**src/rtl/regfile_sb_pkg.sv**
```systemverilog
// Shared helpers and per-file parameter sets for the scoreboarded register files.
package regfile_pkg;

    function automatic int clog2_min1(input int n);
        return ($clog2(n) < 1) ? 1 : $clog2(n);
    endfunction

    typedef struct packed {
        int xlen;
        int nreg;
        int nrp;
        int maxout;
        int zero_reg;
    } rf_cfg_t;

    localparam rf_cfg_t INT_RF = '{xlen: 32, nreg: 32, nrp: 2, maxout: 4, zero_reg: 1};
    localparam rf_cfg_t FP_RF  = '{xlen: 32, nreg: 32, nrp: 2, maxout: 4, zero_reg: 0};

endpackage

```
**src/rtl/regfile_sb_if.sv**
```systemverilog
// Read, immediate-write, issue and writeback bundle of one register file.
interface regfile_sb_if #(
    parameter int XLEN   = 32,
    parameter int NREG   = 32,
    parameter int NRP    = 2,
    parameter int MAXOUT = 4
);
    import regfile_pkg::*;

    localparam int AW = clog2_min1(NREG);
    localparam int OW = clog2_min1(MAXOUT + 1);

    logic [NRP*AW-1:0]   ra;
    logic [NRP*XLEN-1:0] rd;
    logic [NRP-1:0]      rbusy;
    logic                we;
    logic [AW-1:0]       wa;
    logic [XLEN-1:0]     wd;
    logic                iss_valid;
    logic [AW-1:0]       iss_dst;
    logic                iss_ready;
    logic                lwb_valid;
    logic [AW-1:0]       lwb_dst;
    logic [XLEN-1:0]     lwb_data;
    logic                flush;
    logic [OW-1:0]       outstanding;
    logic                err;

    modport master (
        output ra, we, wa, wd, iss_valid, iss_dst, lwb_valid, lwb_dst, lwb_data, flush,
        input  rd, rbusy, iss_ready, outstanding, err
    );

    modport slave (
        input  ra, we, wa, wd, iss_valid, iss_dst, lwb_valid, lwb_dst, lwb_data, flush,
        output rd, rbusy, iss_ready, outstanding, err
    );

endinterface

```
**src/rtl/regfile_sb_scoreboard.sv**
```systemverilog
// Pending-write tracker: busy bits, outstanding count, issue gating and sticky error.
module rf_scoreboard
    import regfile_pkg::*;
#(
    parameter int NREG     = 32,
    parameter int MAXOUT   = 4,
    parameter int ZERO_REG = 1,
    parameter int AW       = clog2_min1(NREG),
    parameter int OW       = clog2_min1(MAXOUT + 1)
) (
    input  logic            clk,
    input  logic            rstn,
    input  logic            iss_valid,
    input  logic [AW-1:0]   iss_dst,
    input  logic            lwb_valid,
    input  logic [AW-1:0]   lwb_dst,
    input  logic            we,
    input  logic [AW-1:0]   wa,
    input  logic            flush,
    output logic [NREG-1:0] busy_next,
    output logic [OW-1:0]   outstanding,
    output logic            iss_ready,
    output logic            err
);

    logic [NREG-1:0] busy;
    logic [OW-1:0]   outstanding_next;
    logic            accept;
    logic            lwb_hit;
    logic            err_event;

    function automatic logic hardwired(input logic [AW-1:0] a);
        return (ZERO_REG != 0) && (a == '0);
    endfunction

    // NOTE: every combinational output gets a default first so no path can infer a latch.
    always_comb begin
        iss_ready = 1'b1;
        if (!hardwired(iss_dst))
            iss_ready = !busy[iss_dst] && (outstanding < OW'(MAXOUT)) && !flush;

        accept    = iss_valid && iss_ready && !hardwired(iss_dst);
        lwb_hit   = lwb_valid && !hardwired(lwb_dst) && busy[lwb_dst];
        err_event = !flush &&
                    ((lwb_valid && !hardwired(lwb_dst) && !busy[lwb_dst]) ||
                     (we && !hardwired(wa) && busy[wa]));

        busy_next        = busy;
        outstanding_next = outstanding;
        if (flush) begin
            busy_next        = '0;
            outstanding_next = '0;
        end else begin
            // Clear before set: an issue to a non-busy register must survive a stray writeback to it.
            if (lwb_hit) busy_next[lwb_dst] = 1'b0;
            if (accept)  busy_next[iss_dst] = 1'b1;
            outstanding_next = outstanding + OW'(accept) - OW'(lwb_hit);
        end
    end

    // NOTE: state registers use non-blocking assignments so every flop samples pre-edge values.
    always_ff @(posedge clk or negedge rstn) begin
        if (!rstn) begin
            busy        <= '0;
            outstanding <= '0;
            err         <= 1'b0;
        end else begin
            busy        <= busy_next;
            outstanding <= outstanding_next;
            err         <= err | err_event;
        end
    end

    assert property (@(posedge clk) disable iff (!rstn) int'(outstanding) == $countones(busy));
    assert property (@(posedge clk) disable iff (!rstn) int'(outstanding) <= MAXOUT);

endmodule

```
**src/rtl/regfile_sb.sv**
```systemverilog
// Scoreboarded register file: storage, write-first read bypass and registered read ports.
module regfile_sb
    import regfile_pkg::*;
#(
    parameter int XLEN     = 32,
    parameter int NREG     = 32,
    parameter int NRP      = 2,
    parameter int MAXOUT   = 4,
    parameter int ZERO_REG = 1
) (
    input logic         clk,
    input logic         rstn,
    regfile_sb_if.slave bus
);

    localparam int AW = clog2_min1(NREG);
    localparam int OW = clog2_min1(MAXOUT + 1);

    logic [XLEN-1:0]     regs [NREG];
    logic [NREG-1:0]     busy_next;
    logic                wr_imm;
    logic                wr_lwb;
    logic [NRP*XLEN-1:0] rd_next;
    logic [NRP-1:0]      rbusy_next;

    function automatic logic hardwired(input logic [AW-1:0] a);
        return (ZERO_REG != 0) && (a == '0);
    endfunction

    rf_scoreboard #(
        .NREG     (NREG),
        .MAXOUT   (MAXOUT),
        .ZERO_REG (ZERO_REG),
        .AW       (AW),
        .OW       (OW)
    ) u_sb (
        .clk         (clk),
        .rstn        (rstn),
        .iss_valid   (bus.iss_valid),
        .iss_dst     (bus.iss_dst),
        .lwb_valid   (bus.lwb_valid),
        .lwb_dst     (bus.lwb_dst),
        .we          (bus.we),
        .wa          (bus.wa),
        .flush       (bus.flush),
        .busy_next   (busy_next),
        .outstanding (bus.outstanding),
        .iss_ready   (bus.iss_ready),
        .err         (bus.err)
    );

    assign wr_imm = bus.we && !hardwired(bus.wa);
    assign wr_lwb = bus.lwb_valid && !hardwired(bus.lwb_dst);

    // Later assignments override earlier ones, giving writeback priority over the immediate write.
    always_comb begin
        rd_next    = '0;
        rbusy_next = '0;
        for (int p = 0; p < NRP; p++) begin
            if (!hardwired(bus.ra[p*AW +: AW])) begin
                rd_next[p*XLEN +: XLEN] = regs[bus.ra[p*AW +: AW]];
                if (wr_imm && bus.wa == bus.ra[p*AW +: AW])
                    rd_next[p*XLEN +: XLEN] = bus.wd;
                if (wr_lwb && bus.lwb_dst == bus.ra[p*AW +: AW])
                    rd_next[p*XLEN +: XLEN] = bus.lwb_data;
                rbusy_next[p] = busy_next[bus.ra[p*AW +: AW]];
            end
        end
    end

    // NOTE: storage is reset explicitly because every register must read as zero after reset.
    always_ff @(posedge clk or negedge rstn) begin
        if (!rstn) begin
            for (int i = 0; i < NREG; i++) regs[i] <= '0;
            bus.rd    <= '0;
            bus.rbusy <= '0;
        end else begin
            if (wr_imm) regs[bus.wa]      <= bus.wd;
            if (wr_lwb) regs[bus.lwb_dst] <= bus.lwb_data;
            bus.rd    <= rd_next;
            bus.rbusy <= rbusy_next;
        end
    end

endmodule
```
**src/flat_wrapper.sv**
```systemverilog
// flat-port wrapper written by rule: the top's interface ports become plain ports
module regfile_sb_flat import regfile_pkg::*;
#(
    parameter int XLEN     = 32,
    parameter int NREG     = 32,
    parameter int NRP      = 2,
    parameter int MAXOUT   = 4,
    parameter int ZERO_REG = 1
)
  (clk, rstn, bus_ra, bus_we, bus_wa, bus_wd, bus_iss_valid, bus_iss_dst, bus_lwb_valid, bus_lwb_dst, bus_lwb_data, bus_flush, bus_rd, bus_rbusy, bus_iss_ready, bus_outstanding, bus_err);
  regfile_sb_if #(.XLEN(XLEN), .NREG(NREG), .NRP(NRP), .MAXOUT(MAXOUT)) bus_i ();
  input logic clk;
  input logic rstn;
  input wire logic [$bits(bus_i.ra)-1:0] bus_ra;
  input wire logic [$bits(bus_i.we)-1:0] bus_we;
  input wire logic [$bits(bus_i.wa)-1:0] bus_wa;
  input wire logic [$bits(bus_i.wd)-1:0] bus_wd;
  input wire logic [$bits(bus_i.iss_valid)-1:0] bus_iss_valid;
  input wire logic [$bits(bus_i.iss_dst)-1:0] bus_iss_dst;
  input wire logic [$bits(bus_i.lwb_valid)-1:0] bus_lwb_valid;
  input wire logic [$bits(bus_i.lwb_dst)-1:0] bus_lwb_dst;
  input wire logic [$bits(bus_i.lwb_data)-1:0] bus_lwb_data;
  input wire logic [$bits(bus_i.flush)-1:0] bus_flush;
  output wire logic [$bits(bus_i.rd)-1:0] bus_rd;
  output wire logic [$bits(bus_i.rbusy)-1:0] bus_rbusy;
  output wire logic [$bits(bus_i.iss_ready)-1:0] bus_iss_ready;
  output wire logic [$bits(bus_i.outstanding)-1:0] bus_outstanding;
  output wire logic [$bits(bus_i.err)-1:0] bus_err;
  assign bus_i.ra = bus_ra;
  assign bus_i.we = bus_we;
  assign bus_i.wa = bus_wa;
  assign bus_i.wd = bus_wd;
  assign bus_i.iss_valid = bus_iss_valid;
  assign bus_i.iss_dst = bus_iss_dst;
  assign bus_i.lwb_valid = bus_lwb_valid;
  assign bus_i.lwb_dst = bus_lwb_dst;
  assign bus_i.lwb_data = bus_lwb_data;
  assign bus_i.flush = bus_flush;
  assign bus_rd = bus_i.rd;
  assign bus_rbusy = bus_i.rbusy;
  assign bus_iss_ready = bus_i.iss_ready;
  assign bus_outstanding = bus_i.outstanding;
  assign bus_err = bus_i.err;
  regfile_sb #(.XLEN(XLEN), .NREG(NREG), .NRP(NRP), .MAXOUT(MAXOUT), .ZERO_REG(ZERO_REG)) u_core (.clk(clk), .rstn(rstn), .bus(bus_i));
endmodule
```
**config.mk**
```make
export PLATFORM = ihp-sg13g2
export DESIGN_NAME = regfile_sb_flat
export DESIGN_NICKNAME = d
export VERILOG_FILES = /design/src/rtl/regfile_sb_pkg.sv /design/src/rtl/regfile_sb_if.sv /design/src/rtl/regfile_sb_scoreboard.sv /design/src/rtl/regfile_sb.sv /design/src/flat_wrapper.sv
export SDC_FILE = /design/constraint.sdc
export NUM_CORES = 2
export LEC_CHECK = 0
export ABC_AREA = 1
export BUFFER_PORTS_ARGS = -buffer_cell sg13g2_buf_2
export CAP_MARGIN = 20
export CORE_ASPECT_RATIO = 2
export CORE_MARGIN = 20
export CORE_UTILIZATION = 63
export CTS_CLUSTER_SIZE = 6
export DETAILED_ROUTE_END_ITERATION = 10
export HOLD_SLACK_MARGIN = 0.02
export PLACE_DENSITY = 0.83
export SYNTH_ARGS = -nofsm -noshare
export SYNTH_HDL_FRONTEND = slang
export SYNTH_SLANG_ARGS = --single-unit
```
**constraint.sdc**
```tcl
create_clock -name clk -period 2.2 [get_ports clk]
set_input_delay 0.11 -clock clk [delete_from_list [all_inputs] [get_ports clk]]
set_output_delay 0.11 -clock clk [all_outputs]
set_load 0.005 [all_outputs]
```
==> reports/metrics.yaml <==
ys_seq_area_share_pct: 41.2
cap_violations: 0
wl_metal2_um: 172000
synth_seq_cells: 1094
post-route-drc-count: 0
vdd_drop_max_v: 0.00976
gp_congestion: 0.726
multi_input_area_um2: 58100
area_growth_pct: 15.0
relSlewSlack_pct: 63.4
drv_fanout: 1
dr_wl_metal3_um: 195000
initial_core_util_pct: 63.5
fp.coreArea_um2: 205000
antenna_found_initial: 1
drive_gt1_share_pct: 10.1
drt-vias-per-instance: 8.53
routed_wirelength_um: 536000
min_period_ps: 2380
gr-total-overflow: 0
crit_type: "input port to flop"
fmax_mhz: 421
hold_ws_ps: 128
synth_top_cell_area_share_pct: 41.2
grt_max_degree: 17
dp_hpwl_um: 403000
rsz0062_at_grt: "false"
start_kind: "input port"
final-max-slew-violation-count: 0
syn_nets: 9862
clock-sinks: 1094
cts_tree: "done"
ios: 166
cts_buffer_depth: 4
insertion_delay_ps: 450
htreeDepth: 5
seq_area_um2: 53600
endpoint_kind: "flop"
gr-usage-all-layers_pct: 27.2
io_buffers: 165
dr_wl_metal4_um: 150000
grt_pass1_vias: 81500
fin_tns_setup_ps: -301
hp-class: "input port to flop"
cellLeakagePower_nw: 4580
die_w_um: 361
fin_crit_sh_pct: 108
dieArea_um2: 246000
ant_nets: 0
syn_inst: 9767
fillers: 9034
synth.area.top_cells: "dfrbpq_1, a21oi_1, o21ai_1, nor3_1, inv_1"
worstMarginPinSlew_ps: 917
worstPathArrival_ps: 2710
well_tap_count: 0
setup_ws_ps: -178
wl_per_cell_um: 48.5
hold_viol: 0
grt_pass1_wl_um: 733000
fp-row-count: 169
skew_ps: 26.5
critPathRequiredTime_ps: 2530
path_clk_slew_ps: 20
synthFlopType: "dfrbpq_1"
finalSetupViolCount: 2
postCtsSetupRepairBufs: 0
pre_cts_slack_ps: 9.38
die_height_um: 682
mappedNetlistArea_um2: 130000
synth_top_area_cell: "dfrbpq_1"
cts_made_buffers: 232
violations: "max-fanout violations, negative setup slack"
yosysMostFrequentCell: "a21oi_1"
final_net_count: 11100
dr.first_iter.drc_count: 16500
critPathMaxFanout: 6
p_per_area_nw_per_um2: 466
yosys.cell_types.count: 37
synthTopCellsByCount: "a21oi_1, o21ai_1, inv_1, dfrbpq_1, nor3_1"
status: "complete, but fails checks"
ys_warn_count: 1
firstDrtPassIters: 6
cts-resized-gates: 0
dr_total_vias: 94300
syn_avg_cell_area_um2: 13.3
insertedDiodeCount: 0
cts-root-buf: "buf_16"
==> final cells by class <==
| class | count | share of cell area [%] |
|---|---|---|
| inverters | 1170 | 4.33 |
| clock buffers | 241 | 7.31 |
| multi-input cells | 6292 | 38.9 |
| clock inverters | 1 | 0.00728 |
| repair buffers | 2258 | 13.6 |
| flip-flops and latches | 1094 | 35.8 |
==> final timing paths <==
kind                                      startpoint              endpoint  slack [ps]  cells past startpoint
worst max-delay path                       bus_ra[7]     u_core.bus.rd[51]        -180                     12
worst min-delay path                  bus_iss_dst[2]  u_core.u_sb.busy[23]         130                      7
worst max register to register  u_core.u_sb.busy[28]   u_core.bus.rbusy[0]         150                     18
worst min register to register       u_core.u_sb.err       u_core.u_sb.err         300                      1
max in group asynchronous                       rstn  u_core.u_sb.busy[16]        1250                      5
min in group asynchronous                       rstn      u_core.regs[313]         280                      2
==> placed cells by master (no fill, tap or decap), types with 11 or more instances in the layout <==
cell type	instances
xor2_1	11
a22oi_1	343
buf_1	1459
inv_2	11
nand2_1	548
nor2b_2	12
nor2b_1	20
nand2_2	76
dlygate4sd3_1	87
and3_1	13
buf_2	522
buf_8	86
nor3_1	1040
and2_1	16
a21oi_1	1666
nand3_1	375
a21oi_2	11
nand4_1	27
nor2_1	220
xnor2_1	12
inv_1	1149
a221oi_1	198
o21ai_1	1603
nor2_2	33
a21o_1	28
dfrbpq_1	1094
buf_16	243
buf_4	102
==> per-layer routing <==
metal / share of wire [%] / global-route usage [%]
Metal3: 36 / 36.7
Metal5: 3.4 / 1.10
Metal4: 28 / 17.1
Metal2: 32 / 57.6
==> flip-flops by register name, indices dropped and copies added (netlist names) <==
name and cells:
u_core.regs 992, u_core.u_sb.outstanding 3, u_core.bus.rbusy 2, u_core.u_sb.err 1
u_core.u_sb.busy 32, u_core.bus.rd 64
==> cell families (layout without fill, tap and decap cells) <==
family | count (synthesis) | after routing | share of synthesized area (%)
multiplexers | 1 | 1 | 0.0140
flip-flops | 1094 | 1094 | 41.2
AND/OR/NAND/NOR | 2419 | 2419 | 16.2
XOR/XNOR | 23 | 23 | 0.257
buffers and inverters | 2381 | 3670 | 14.0
AO/OA/AOI/OAI | 3849 | 3849 | 28.3
==> metrics by stage <==
step           instance area [µm²]  power (mW)  cells  util, %
5_1_grt                     149000        70.6  11100     73.0
2_1_floorplan               130000        41.2   9767        -
3_5_place_dp                137000        45.2  10700     66.9
3_3_place_gp                137000        44.7  10700     66.9
4_1_cts                     149000        68.3  11100     73.0
6_report                    149000        69.6  11100     73.0
==> what timing repair did <==
item                                    CTS  global route
endpoints found under the setup margin    0             0
hold buffers                             87             0
hold endpoints to repair                405             0
==> worst max-delay path, cell delays in order <==
cell and delay, ps:
buf_2 90, inv_2 40, nor2_1 400, inv_1 420, buf_4 220, o21ai_1 260, a221oi_1 200, o21ai_1 150
nand3_1 100, buf_1 180, a22oi_1 110, dlygate4sd3_1 410
==> power by group <==
| part | total (mW) | switching [mW] | internal, mW |
|---|---|---|---|
| registers | 35.9 | 2.30 | 33.7 |
| logic | 10.3 | 6.72 | 3.56 |
| clock network | 23.4 | 7.46 | 15.9 |
Power figures use the tool's default switching activity.
